`src/rtl/au_pkg.sv`:
```
// Shared arithmetic-unit definitions.
//
// Contents:
//   AU_WIDTH    - operand width of the AU buses (4)
//   DIV_STEPS   - quotient bits per division, one per sequential step (4)
//   div_state_t - control states of the sequential divider

package au_pkg;

  localparam int unsigned AU_WIDTH  = 4;
  localparam int unsigned DIV_STEPS = 4;

  typedef enum logic [1:0] {
    IDLE = 2'd0,
    RUN  = 2'd1,
    DONE = 2'd2
  } div_state_t;

endpackage

```
`src/rtl/restoring_divider_cell.sv`:
```
// One step of restoring division.
//
// The partial remainder is shifted left, the next dividend bit is brought in,
// and the divisor is subtracted when it fits.
//
// Ports:
//   partial_rem_in  in  WIDTH  remainder carried in from the previous step
//   dividend_bit    in  1      next dividend bit, MSB first
//   divisor         in  WIDTH  denominator
//   partial_rem_out out WIDTH  remainder after this step
//   quotient_bit    out 1      1 when the divisor was subtracted
//
// A zero divisor always "fits", so the quotient bits come out as all ones and
// the remainder accumulates the dividend unchanged.

module restoring_divider_cell #(
  parameter int unsigned WIDTH = 4
) (
  input  logic [WIDTH-1:0] partial_rem_in,
  input  logic             dividend_bit,
  input  logic [WIDTH-1:0] divisor,
  output logic [WIDTH-1:0] partial_rem_out,
  output logic             quotient_bit
);

  logic [WIDTH:0] shifted;
  logic [WIDTH:0] divisor_ext;
  logic [WIDTH:0] diff;

  assign shifted     = {partial_rem_in, dividend_bit};
  assign divisor_ext = {1'b0, divisor};
  assign diff        = shifted - divisor_ext;

  always_comb begin
    quotient_bit    = 1'b0;
    partial_rem_out = shifted[WIDTH-1:0];
    if (shifted >= divisor_ext) begin
      quotient_bit    = 1'b1;
      // The difference is below the divisor, so it always fits in WIDTH bits.
      partial_rem_out = diff[WIDTH-1:0];
    end
  end

endmodule

```
`src/rtl/divider_seq_ctrl.sv`:
```
// Sequential 4-bit restoring divider: one quotient bit per clock using a
// single restoring_divider_cell, with valid/ready handshakes on both sides.
//
// Ports:
//   clk        in   1      clock, rising edge
//   rst_n      in   1      synchronous active-low reset
//   in_valid   in   1      operand pair valid
//   in_ready   out  1      operands accepted (IDLE only)
//   dividend   in   WIDTH  numerator, captured on input handshake
//   divisor    in   WIDTH  denominator, captured on input handshake
//   out_valid  out  1      result valid (DONE only)
//   out_ready  in   1      consumer accepts result
//   quotient   out  WIDTH  registered quotient
//   remainder  out  WIDTH  registered remainder
//   div_zero   out  1      captured divisor was zero
//   busy       out  1      RUN or DONE
//
// Build option: define DIV_ZERO_FASTPATH_EN to resolve a zero divisor after a
// single cycle instead of running the four division steps. The result
// (quotient all ones, remainder = dividend, div_zero set) is the same either way.

module divider_seq_ctrl
  import au_pkg::*;
#(
  parameter int unsigned WIDTH = AU_WIDTH
) (
  input  logic             clk,
  input  logic             rst_n,
  input  logic             in_valid,
  output logic             in_ready,
  input  logic [WIDTH-1:0] dividend,
  input  logic [WIDTH-1:0] divisor,
  output logic             out_valid,
  input  logic             out_ready,
  output logic [WIDTH-1:0] quotient,
  output logic [WIDTH-1:0] remainder,
  output logic             div_zero,
  output logic             busy
);

  localparam int unsigned CntW = $clog2(WIDTH);

  div_state_t       state_q, state_d;
  logic [CntW-1:0]  cnt_q, cnt_d;
  logic [WIDTH-1:0] dividend_q, dividend_d;
  logic [WIDTH-1:0] divisor_q, divisor_d;
  logic [WIDTH-1:0] rem_q, rem_d;
  logic [WIDTH-1:0] quo_q, quo_d;
  logic             div_zero_q, div_zero_d;

  logic [WIDTH-1:0] cell_rem;
  logic             cell_qbit;

  restoring_divider_cell #(
    .WIDTH (WIDTH)
  ) u_cell (
    .partial_rem_in  (rem_q),
    .dividend_bit    (dividend_q[cnt_q]),
    .divisor         (divisor_q),
    .partial_rem_out (cell_rem),
    .quotient_bit    (cell_qbit)
  );

  always_ff @(posedge clk) begin
    if (!rst_n) begin
      state_q    <= IDLE;
      cnt_q      <= '0;
      dividend_q <= '0;
      divisor_q  <= '0;
      rem_q      <= '0;
      quo_q      <= '0;
      div_zero_q <= 1'b0;
    end else begin
      state_q    <= state_d;
      cnt_q      <= cnt_d;
      dividend_q <= dividend_d;
      divisor_q  <= divisor_d;
      rem_q      <= rem_d;
      quo_q      <= quo_d;
      div_zero_q <= div_zero_d;
    end
  end

  always_comb begin
    state_d    = state_q;
    cnt_d      = cnt_q;
    dividend_d = dividend_q;
    divisor_d  = divisor_q;
    rem_d      = rem_q;
    quo_d      = quo_q;
    div_zero_d = div_zero_q;

    unique case (state_q)
      IDLE: begin
        if (in_valid) begin
          dividend_d = dividend;
          divisor_d  = divisor;
          div_zero_d = (divisor == '0);
          rem_d      = '0;
          quo_d      = '0;
          cnt_d      = CntW'(DIV_STEPS - 1);
          state_d    = RUN;
`ifdef DIV_ZERO_FASTPATH_EN
          // Preload the known zero-divisor result; one RUN cycle then DONE.
          if (divisor == '0) begin
            quo_d = '1;
            rem_d = dividend;
            cnt_d = '0;
          end
`endif
        end
      end

      RUN: begin
`ifdef DIV_ZERO_FASTPATH_EN
        if (!div_zero_q) begin
          rem_d = cell_rem;
          quo_d = {quo_q[WIDTH-2:0], cell_qbit};
        end
`else
        rem_d = cell_rem;
        quo_d = {quo_q[WIDTH-2:0], cell_qbit};
`endif
        cnt_d = cnt_q - CntW'(1);
        if (cnt_q == '0) begin
          state_d = DONE;
        end
      end

      DONE: begin
        // Returning to IDLE here never accepts in the same cycle.
        if (out_ready) begin
          state_d = IDLE;
        end
      end

      default: begin
        state_d = IDLE;
      end
    endcase
  end

  assign in_ready  = (state_q == IDLE);
  assign out_valid = (state_q == DONE);
  assign busy      = (state_q == RUN) || (state_q == DONE);
  assign quotient  = quo_q;
  assign remainder = rem_q;
  assign div_zero  = div_zero_q;

endmodule

```
`config.mk`:
```
export PLATFORM = asap7
export DESIGN_NAME = divider_seq_ctrl
export DESIGN_NICKNAME = d
export VERILOG_FILES = /design/src/rtl/au_pkg.sv /design/src/rtl/restoring_divider_cell.sv /design/src/rtl/divider_seq_ctrl.sv
export SDC_FILE = /design/constraint.sdc
export NUM_CORES = 1
export LEC_CHECK = 0
export BUFFER_PORTS_ARGS = -buffer_cell BUFx4_ASAP7_75t_R
export CAP_MARGIN = 20
export CELL_PAD_IN_SITES_DETAIL_PLACEMENT = 2
export CELL_PAD_IN_SITES_GLOBAL_PLACEMENT = 2
export CORE_MARGIN = 1.2
export CORE_UTILIZATION = 38
export CORNER = TC
export CTS_CLUSTER_DIAMETER = 10
export DETAILED_ROUTE_END_ITERATION = 12
export PLACE_DENSITY = 0.87
export SLEW_MARGIN = 15
export SYNTH_ARGS = -nofsm -noshare
export SYNTH_HDL_FRONTEND = slang
export SYNTH_SLANG_ARGS = --single-unit
```
`constraint.sdc`:
```
# times in ps, capacitances in fF
create_clock -name clk -period 860 [get_ports clk]
set_input_delay 172 -clock clk [delete_from_list [all_inputs] [get_ports clk]]
set_output_delay 172 -clock clk [all_outputs]
set_load 1 [all_outputs]
```
==> results of run 1 <==
[kinds of logic after synthesis]
logic type | count (synthesis)
buffers and inverters | 24
adder cells (fa/ha/maj) | 1
AO/OA/AOI/OAI | 39
flip-flops | 21
AND/OR/NAND/NOR | 37
XOR/XNOR | 7
[cells in the mapped netlist]
cell	n
INVx4	1
INVx2	2
OA211x2	13
BUFx2	4
OR4x1	1
FAx1	1
NAND2x1	9
AO221x1	1
OR2x2	1
XNOR2x2	3
AND2x2	13
AND4x1	2
AO22x2	1
AOI21x1	1
OR3x1	5
BUFx3	1
OA21x2	3
AOI221x1	1
XNOR2x1	2
NOR2x1	2
AO21x1	9
AO32x1	7
AO22x1	1
AND3x1	4
XOR2x2	1
INVx1	16
XOR2x1	1
OAI21x1	2
DFFHQNx1	21
[final timing paths]
| path | start | to | slack, ps | cells after the start |
|---|---|---|---|---|
| hold / removal | quotient[3]$_SDFFE_PN0P_ | quotient[3]$_SDFFE_PN0P_ | 81 | 3 |
| hold reg to reg | quotient[3]$_SDFFE_PN0P_ | quotient[3]$_SDFFE_PN0P_ | 81 | 3 |
| setup reg to reg | cnt_q[0]$_SDFFE_PN0P_ | remainder[2]$_SDFFE_PN0P_ | 550 | 8 |
| setup / recovery | state_q[0]$_SDFFE_PN0P_ | busy | 446 | 4 |
[layout make-up]
type                       count  area, µm²  area share, %
timing repair buffer          23       2.35           11.7
multi-input combinational     84       9.05           45.1
sequential                    21       6.12           30.5
tap                           46       1.34           6.69
clock buffer                   4      0.292           1.45
inverter                      19      0.904           4.51
[power by group through the flow]
| stage | clock network (W) | registers [W] | logic [W] |
|---|---|---|---|
| final | 0.0000138 | 0.0000354 | 0.0000275 |
| after global routing | 0.0000148 | 0.0000357 | 0.0000292 |
| after CTS | 0.0000140 | 0.0000355 | 0.0000278 |
| after detailed placement | 0 | 0.0000368 | 0.0000276 |
| after global placement | 0 | 0.0000367 | 0.0000273 |
| after floorplan | 0 | 0.0000358 | 0.0000227 |
[routing by layer]
metal	global-route usage [%]	share of wire, %	up-vias
M2	11.0	40	654
M4	1.62	3.8	19
M1	-	-	487
M3	11.9	51	36
M6	0	0	0
M7	0	0	-
M5	2.12	4.4	0
[sequential cells by signal (all words and copies together) (netlist names)]
register    cells
quotient        4
divisor_q       4
dividend_q      4
cnt_q           2
state_q         2
div_zero        1
remainder       4
[metrics by stage]
stage | instances | hold slack, ps
floorplan | 129 | 80.5
global placement | 193 | 82.2
detailed placement | 193 | 82.6
CTS | 197 | 81.4
global route | 197 | 85.1
finish | 197 | 81.2
[worst max-delay path, delay by kind of cell (launching register included)]
| family | cells | cell delay, ps |
|---|---|---|
| buf+inv | 2 | 58 |
| flops | 1 | 73 |
| simple gates | 2 | 62 |
==> results_dict.tcl, run 1 <==
set metrics [dict create \
    wirelength_um 343 \
    power.switching_w 0.0000244 \
    comb_power_share_pct 35.9 \
    max_cap_viol_count 0 \
    critPathCaptureType "output port" \
    clockBufferDepth 2 \
    boundaryPins 24 \
    cts-resized-gates 0 \
    die_h_um 8.98 \
    critPathMaxFanout 7 \
    cpPeakStageDelay_ps 73 \
    slew_viol_final 0 \
    synth_cell_type_count 29 \
    powerDensity_nw_per_um2 3820 \
    grt_first_pass_wirelength_um 564 \
    grt_start_max_net_pins 26 \
    grt_pass1_vias 1276 \
    seq_power_share_pct 46.2 \
    power.total_w 0.0000767 \
    m4_length_um 13 \
    post-cts-setup-buffer-count 0 \
    post-route-util_pct 49.4 \
    start_kind "flop" \
    cp.arrival_ps 242 \
    drtAntennaViolNets 0 \
    port_buffers 23 \
    holdBufCountCts 0 \
    dieArea_um2 80.7 \
    synth_comb_area_leader "compound AO/OA/AOI/OAI gates" \
    n_antenna_cell 0 \
    power_frac_clock_pct 18.0 \
    yosys.area_share.simple_pct 19.9 \
    areaGrowthSynthToFinish_pct 21.9 \
    routabilityCongestion 0.481 \
    dp_worst_setup_slack_ps 505 \
    ys_seq_area_share_pct 37.2 \
    outcome "finished clean" \
    drt-m2-wl_um 137 \
    grt_usage_pct 5.51 \
    p_leak_nw 17.7 \
    nFillCells 278 \
    synth_compound_gate_area_share_pct 26.7 \
    p_int_w 0.0000524 \
    synth_fa_ha_area_share_pct 1.24 \
    cp_slowest_cell "DFFHQNx1" \
    start_util_pct 40.6 \
    drt-pass1-iter-count 3 \
    netlist_instances 129 \
    syn_nets 142 \
    cts_root_buffer "BUFx2" \
    max_freq_mhz 2420 \
    path_clk_slew_ps 37 \
    setup_ws_ps 446 \
    first_iter_violations 45 \
    drcViolationCount 0 \
    m3_length_um 176 \
    crit_required_ps 688 \
    fin_area_um2 20.1 \
    crit_type "flop to output port" \
    max-slew-margin-rel_pct 65.8 \
    dp_hpwl_um 274 \
    synth_area_per_cell_um2 0.128 \
    drive_gt1_share_pct 43.0 \
    fp-row-count 23 \
    post_drt_via_cell_ratio 6.07 \
    h-tree-depth 1 \
    synth_area_leaders "DFFHQNx1 37%, OA211x2 9.2%, AND2x2 6.9%" \
    gr-total-overflow 0 \
    cts_tree "built" \
    core_um2 40.6 \
    cts_buffers 3 \
    path_cells "INVx1 -> AND2x2 -> OR2x2 -> BUFx4" \
    synth_top_area_share_pct 37.2 \
    max_slew.worst_pin.slew_ps 109 \
    finalCritPeriodShare_pct 48.1 \
    yosys.area.top_type "DFFHQNx1" \
    vias 1196 \
    synth_warnings 1 \
    p_sw_share_pct 31.7 \
    rsz0062_at_grt "false" \
    nNetsFinal 165 \
    fin_skew_ps 3.88 \
    clock_latency_ps 48 \
    hp-class "flop to flop" \
    final_common_cell "BUFx4" \
    ys_seq_elements 21 \
    mostFrequentLayoutCells "23 x BUFx4, 21 x DFFHQNx1, 16 x INVx1" \
    ir_worst_vdd_uv 1110 \
    setup-tns-final_ps 0 \
    synth_xor_area_share_pct 7.09 \
    clkSinkCount 21 \
    fp.dieW_um 8.98 \
    period_minus_slack_ps 414 \
    dpl_cell_area_um2 19.8 \
    setup_viol 0 \
    hold_violations 0 \
    wire_per_inst_um 1.74 \
    syn_area_um2 16.5 \
]
Note: power is estimated with default switching activity, not from simulation.
==> run 2, diff against run 1 <==
--- a/config.mk
+++ b/config.mk
@@ -5,16 +5,17 @@
 export SDC_FILE = /design/constraint.sdc
 export NUM_CORES = 1
 export LEC_CHECK = 0
+export ABC_AREA = 1
 export BUFFER_PORTS_ARGS = -buffer_cell BUFx4_ASAP7_75t_R
 export CAP_MARGIN = 20
 export CELL_PAD_IN_SITES_DETAIL_PLACEMENT = 2
 export CELL_PAD_IN_SITES_GLOBAL_PLACEMENT = 2
 export CORE_MARGIN = 1.2
-export CORE_UTILIZATION = 38
+export CORE_UTILIZATION = 35
 export CORNER = TC
 export CTS_CLUSTER_DIAMETER = 10
 export DETAILED_ROUTE_END_ITERATION = 12
-export PLACE_DENSITY = 0.87
+export PLACE_DENSITY = 0.81
 export SLEW_MARGIN = 15
 export SYNTH_ARGS = -nofsm -noshare
 export SYNTH_HDL_FRONTEND = slang
==> constraint.sdc (replaced) <==
# times in ps, capacitances in fF
create_clock -name clk -period 430 [get_ports clk]
set_input_delay 86 -clock clk [delete_from_list [all_inputs] [get_ports clk]]
set_output_delay 86 -clock clk [all_outputs]
set_load 1 [all_outputs]
==> run 2 against run 1 <==
Power is 130% higher. Worst setup slack worse by 340 ps. Routed wire length up 23%.
==> results_dict.tcl, run 2 <==
set metrics [dict create \
    outcome "finished clean" \
    yosysMostFrequentCell "INVx1" \
    n_antenna_cell 0 \
    power.switching_w 0.0000643 \
    fp-row-count 26 \
    post_drt_via_cell_ratio 5.76 \
    dieArea_um2 92.5 \
    synth_common_cells "22 x INVx1, 21 x DFFHQNx1, 18 x AOI21x1" \
    ys_seq_elements 21 \
    gr-total-overflow 0 \
    synth_cell_type_count 27 \
    m4_usage_pct 1.86 \
    core_um2 50.0 \
    cp_top_family "flip-flops" \
    critPathMaxFanout 5 \
    cp.arrival_ps 236 \
    grt_first_pass_wirelength_um 701 \
    drive_gt1_share_pct 38.7 \
    cp_slowest_cell "DFFHQNx1" \
    post-cts-setup-buffer-count 0 \
    synth_warnings 1 \
    dp_hpwl_um 343 \
    comb_power_share_pct 39.2 \
    drcViolationCount 0 \
    seq_power_share_pct 40.3 \
    async_flop_share_pct 0 \
    wire_per_inst_um 1.88 \
    grt_usage_pct 6.21 \
    die_h_um 9.62 \
    crit_type "flop to output port" \
    synth_area_per_cell_um2 0.122 \
    critPathCaptureType "output port" \
    final_common_cell "BUFx4" \
    rsz0062_at_grt "false" \
    ys.flop_type "DFFHQNx1" \
    holdBufCountCts 0 \
    setup_ws_ps 108 \
    ir_worst_vdd_uv 1420 \
    p_leak_nw 19.6 \
    grt.busiest_layer "M3" \
    max-slew-margin-rel_pct 65.5 \
    fp.dieW_um 9.62 \
    start_util_pct 36.4 \
    drt-pass1-iter-count 2 \
    clkSinkCount 21 \
    cts_buffers 3 \
    setup_viol 0 \
    synth_top_area_share_pct 33.6 \
    clock_latency_ps 49 \
    wirelength_um 422 \
    hp-class "input pin to flop" \
    synth_area_leaders "DFFHQNx1 34%, AOI21x1 12%, OA21x2 7.8%" \
    m2_usage_pct 12.1 \
    areaGrowthSynthToFinish_pct 22.2 \
    first_iter_violations 8 \
    max_slew.worst_pin.slew_ps 111 \
    cts-resized-gates 0 \
    grtUsagem3_pct 14.1 \
    nNetsFinal 187 \
    mostFrequentLayoutCells "23 x BUFx4, 22 x INVx1, 21 x DFFHQNx1" \
    drtAntennaViolNets 0 \
    vias 1295 \
    setup-tns-final_ps 0 \
    finalCritPeriodShare_pct 75.0 \
    cpPeakStageDelay_ps 74 \
    routabilityCongestion 0.498 \
    cts_root_buffer "BUFx2" \
    p_int_w 0.000111 \
    max_cap_viol_count 0 \
    path_clk_slew_ps 40 \
    path_cells "INVx1 -> NOR2x1 -> OR2x2 -> BUFx4" \
    nFillCells 332 \
    boundaryPins 24 \
    slew_viol_final 0 \
    clockBufferDepth 2 \
    netlist_instances 149 \
    period_minus_slack_ps 322 \
    p_sw_share_pct 36.6 \
    crit_required_ps 344 \
    fin_skew_ps 4.61 \
    hold_violations 0 \
    powerDensity_nw_per_um2 7880 \
    syn_area_um2 18.2 \
    syn_nets 162 \
    yosys.area.top_type "DFFHQNx1" \
    path_buf_inv 2 \
    grt_pass1_vias 1411 \
    ys_seq_area_share_pct 33.6 \
    grt_start_max_net_pins 15 \
    port_buffers 23 \
    cts_tree "built" \
    power_frac_clock_pct 20.5 \
    max_freq_mhz 3100 \
    h-tree-depth 1 \
    start_kind "flop" \
    dp_worst_setup_slack_ps 118 \
]
[run 2: kinds of logic (layout without fill, tap and decap cells)]
group / Yosys count / after routing / synth area share [%]
flops: 21 / 21 / 33.6
compound gates: 50 / 50 / 30.6
fa+ha+maj: 1 / 1 / 1.12
simple gates: 42 / 42 / 22.3
xor+xnor: 4 / 4 / 3.52
buf+inv: 31 / 55 / 8.88
[run 2: path summary, 6_finish.rpt]
| kind | cells after the start | end | slack, ps | from |
|---|---|---|---|---|
| max | 4 | busy | 108 | state_q[0]$_SDFFE_PN0P_ |
| min | 2 | dividend_q[3]$_SDFFE_PN0P_ | 60 | dividend[3] |
| max reg2reg | 10 | remainder[2]$_SDFFE_PN0P_ | 116 | cnt_q[0]$_SDFFE_PN0P_ |
| min reg2reg | 2 | dividend_q[2]$_SDFFE_PN0P_ | 71 | dividend_q[2]$_SDFFE_PN0P_ |
[run 2: per-layer routing]
layer | wire length (µm) | vias to the layer above
M1 | - | 527
M2 | 166 | 722
M3 | 225 | 29
M4 | 17 | 17
M5 | 13 | 0
M6 | 0 | 0
M7 | 0 | -
[run 2: area by class of cell]
type,instances,area (µm²),share of cell area [%]
Inverter,28,1.39,6.22
Clock buffer,4,0.423,1.90
Tap cell,52,1.52,6.81
Sequential cell,21,6.12,27.5
Multi-Input combinational cell,97,10.5,47.1
Timing Repair Buffer,23,2.35,10.5
[run 2: per-stage QoR]
| stage | utilization [%] | instances | power (W) | hold slack, ps | instance area [µm²] |
|---|---|---|---|---|---|
| detailed placement | 43.7 | 221 | 0.000142 | 71.9 | 21.9 |
| CTS | 44.5 | 225 | 0.000177 | 59.7 | 22.3 |
| global route | 44.5 | 225 | 0.000182 | 57.3 | 22.3 |
| floorplan | - | 149 | 0.000129 | 64.7 | 18.2 |
| global placement | 43.7 | 221 | 0.000140 | 71.2 | 21.9 |
| finish | 44.5 | 225 | 0.000176 | 60.2 | 22.3 |
[run 2: power by group through the flow]
stage / registers [W] / logic [W] / clock network, W
after floorplan: 0.0000722 / 0.0000568 / 0
after global placement: 0.0000732 / 0.0000672 / 0
after detailed placement: 0.0000734 / 0.0000689 / 0
after CTS: 0.0000708 / 0.0000698 / 0.0000364
after global routing: 0.0000713 / 0.0000731 / 0.0000381
final: 0.0000708 / 0.0000688 / 0.0000360
==> run 3, diff against run 2 <==
==> constraint.sdc (replaced) <==
# times in ps, capacitances in fF
create_clock -name clk -period 310 [get_ports clk]
set_input_delay 62 -clock clk [delete_from_list [all_inputs] [get_ports clk]]
set_output_delay 62 -clock clk [all_outputs]
set_load 1 [all_outputs]
==> run 3 against run 2 <==
Die area did not move. Final cell count rose by 1.8%. Cell area is 1.6% higher. Clock power rose by 36%. Largest power group unchanged.
==> results_dict.tcl, run 3 (synthesized netlist as in run 2, its figures left out) <==
set metrics [dict create \
    start_util_pct 36.4 \
    dieArea_um2 92.5 \
    routabilityCongestion 0.509 \
    max-slew-margin-rel_pct 74.1 \
    dp_hpwl_um 322 \
    clock_latency_ps 49 \
    finalCritPeriodShare_pct 96.5 \
    fin_area_um2 22.6 \
    nFillCells 329 \
    cp.arrival_ps 237 \
    nNetsFinal 191 \
    hp-class "input pin to flop" \
    crit_type "flop to output port" \
    grt_pass1_vias 1367 \
    post-cts-setup-buffer-count 0 \
    critPathMaxFanout 5 \
    hold_depth 2 \
    p_leak_nw 20.2 \
    period_minus_slack_ps 299 \
    drt-pass1-iter-count 2 \
    drtAntennaViolNets 0 \
    areaGrowthSynthToFinish_pct 24.2 \
    clockBufferDepth 2 \
    path_clk_slew_ps 39 \
    mostFrequentLayoutCells "23 x BUFx4, 22 x INVx1, 21 x DFFHQNx1" \
    core_um2 50.0 \
    setup-tns-final_ps 0 \
    fin_skew_ps 5.12 \
    rsz0062_at_grt "false" \
    final_common_cell "BUFx4" \
    cts_tree "built" \
    start_kind "flop" \
    power.total_w 0.000243 \
    dpl_cell_area_um2 22.2 \
    rr_endpoint "remainder[2]$_SDFFE_PN0P_" \
    fp-row-count 26 \
    die_h_um 9.62 \
    grt_usage_pct 5.35 \
    wirelength_um 373 \
    r2r_cells 10 \
    hold_end "dividend_q[1]$_SDFFE_PN0P_" \
    max_slew.worst_pin.slew_ps 82.8 \
    setup_viol 0 \
    max_freq_mhz 3340 \
    hold_start "dividend[1]" \
    first_iter_violations 9 \
    cts_buffers 3 \
    r2r_slack_ps 23 \
    cts_root_buffer "BUFx2" \
    boundaryPins 24 \
    grt_start_max_net_pins 13 \
    h-tree-depth 1 \
    outcome "finished clean" \
    powerDensity_nw_per_um2 10700 \
    drcViolationCount 0 \
    wire_per_inst_um 1.63 \
    vias 1283 \
    fp.dieW_um 9.62 \
    clkSinkCount 21 \
    cts-resized-gates 0 \
    n_antenna_cell 0 \
    ir_worst_vdd_uv 1890 \
    gr-total-overflow 0 \
    drive_gt1_share_pct 40.1 \
    port_buffers 23 \
    slew_viol_final 0 \
    grt_first_pass_wirelength_um 613 \
    post_drt_via_cell_ratio 5.60 \
    holdBufCountCts 0 \
    hold_violations 0 \
    max_cap_viol_count 0 \
    reg2reg_from "cnt_q[0]$_SDFFE_PN0P_" \
    crit_required_ps 248 \
    critPathCaptureType "output port" \
]
run 3: worst max path at each step:
stage	from	end	slack [ps]	depth (start not counted)
final	state_q[0]$_SDFFE_PN0P_	busy	11	4
after global routing	state_q[0]$_SDFFE_PN0P_	busy	4	4
after CTS	state_q[0]$_SDFFE_PN0P_	busy	12	4
after detailed placement	cnt_q[0]$_SDFFE_PN0P_	remainder[2]$_SDFFE_PN0P_	28	10
after global placement	cnt_q[0]$_SDFFE_PN0P_	remainder[2]$_SDFFE_PN0P_	34	10
after floorplan	cnt_q[0]$_SDFFE_PN0P_	remainder[2]$_SDFFE_PN0P_	18	10
run 3: stage by stage:
step	util (%)	hold slack (ps)	std cells	setup WS, ps
after global routing	45.2	33.5	229	4.35
after floorplan	-	64.7	149	17.6
final	45.2	36.1	229	10.9
after detailed placement	44.4	69.2	225	28.1
after CTS	45.2	36.0	229	12.1
after global placement	44.4	68.9	225	33.7
run 3: power by group:
group | internal [W] | switching, W | total [W] | leakage [nW]
Combinational | 0.0000431 | 0.0000530 | 0.0000962 | 15.0
Clock | 0.0000235 | 0.0000256 | 0.0000491 | 0.512
Sequential | 0.0000895 | 0.00000804 | 0.0000975 | 4.70
Total | 0.000156 | 0.0000867 | 0.000243 | 20.2
run 3: routing by layer:
layer  share of wire (%)  global-route usage (%)  up-vias  routed length (µm)
M3                    51                    11.4       32                 192
M4                   4.3                    1.59       17                  16
M6                     0                       0        0                   0
M7                     0                       0        -                   0
M5                   2.7                    1.56        0                  10
M2                    41                    11.2      699                 154
M1                     -                       -      535                   -
run 3: cell type report:
| class | instances | area [µm²] | area share [%] |
|---|---|---|---|
| Tap cell | 52 | 1.52 | 6.70 |
| Multi-Input combinational cell | 97 | 10.5 | 46.3 |
| Inverter | 28 | 1.39 | 6.12 |
| Sequential cell | 21 | 6.12 | 27.1 |
| Clock buffer | 4 | 0.423 | 1.87 |
| Timing Repair Buffer | 27 | 2.70 | 11.9 |
run 3: critical path: stages (launching register included):
cell      delay, ps
DFFHQNx1         76
INVx1            35
NOR2x1           24
OR2x2            27
BUFx4            25
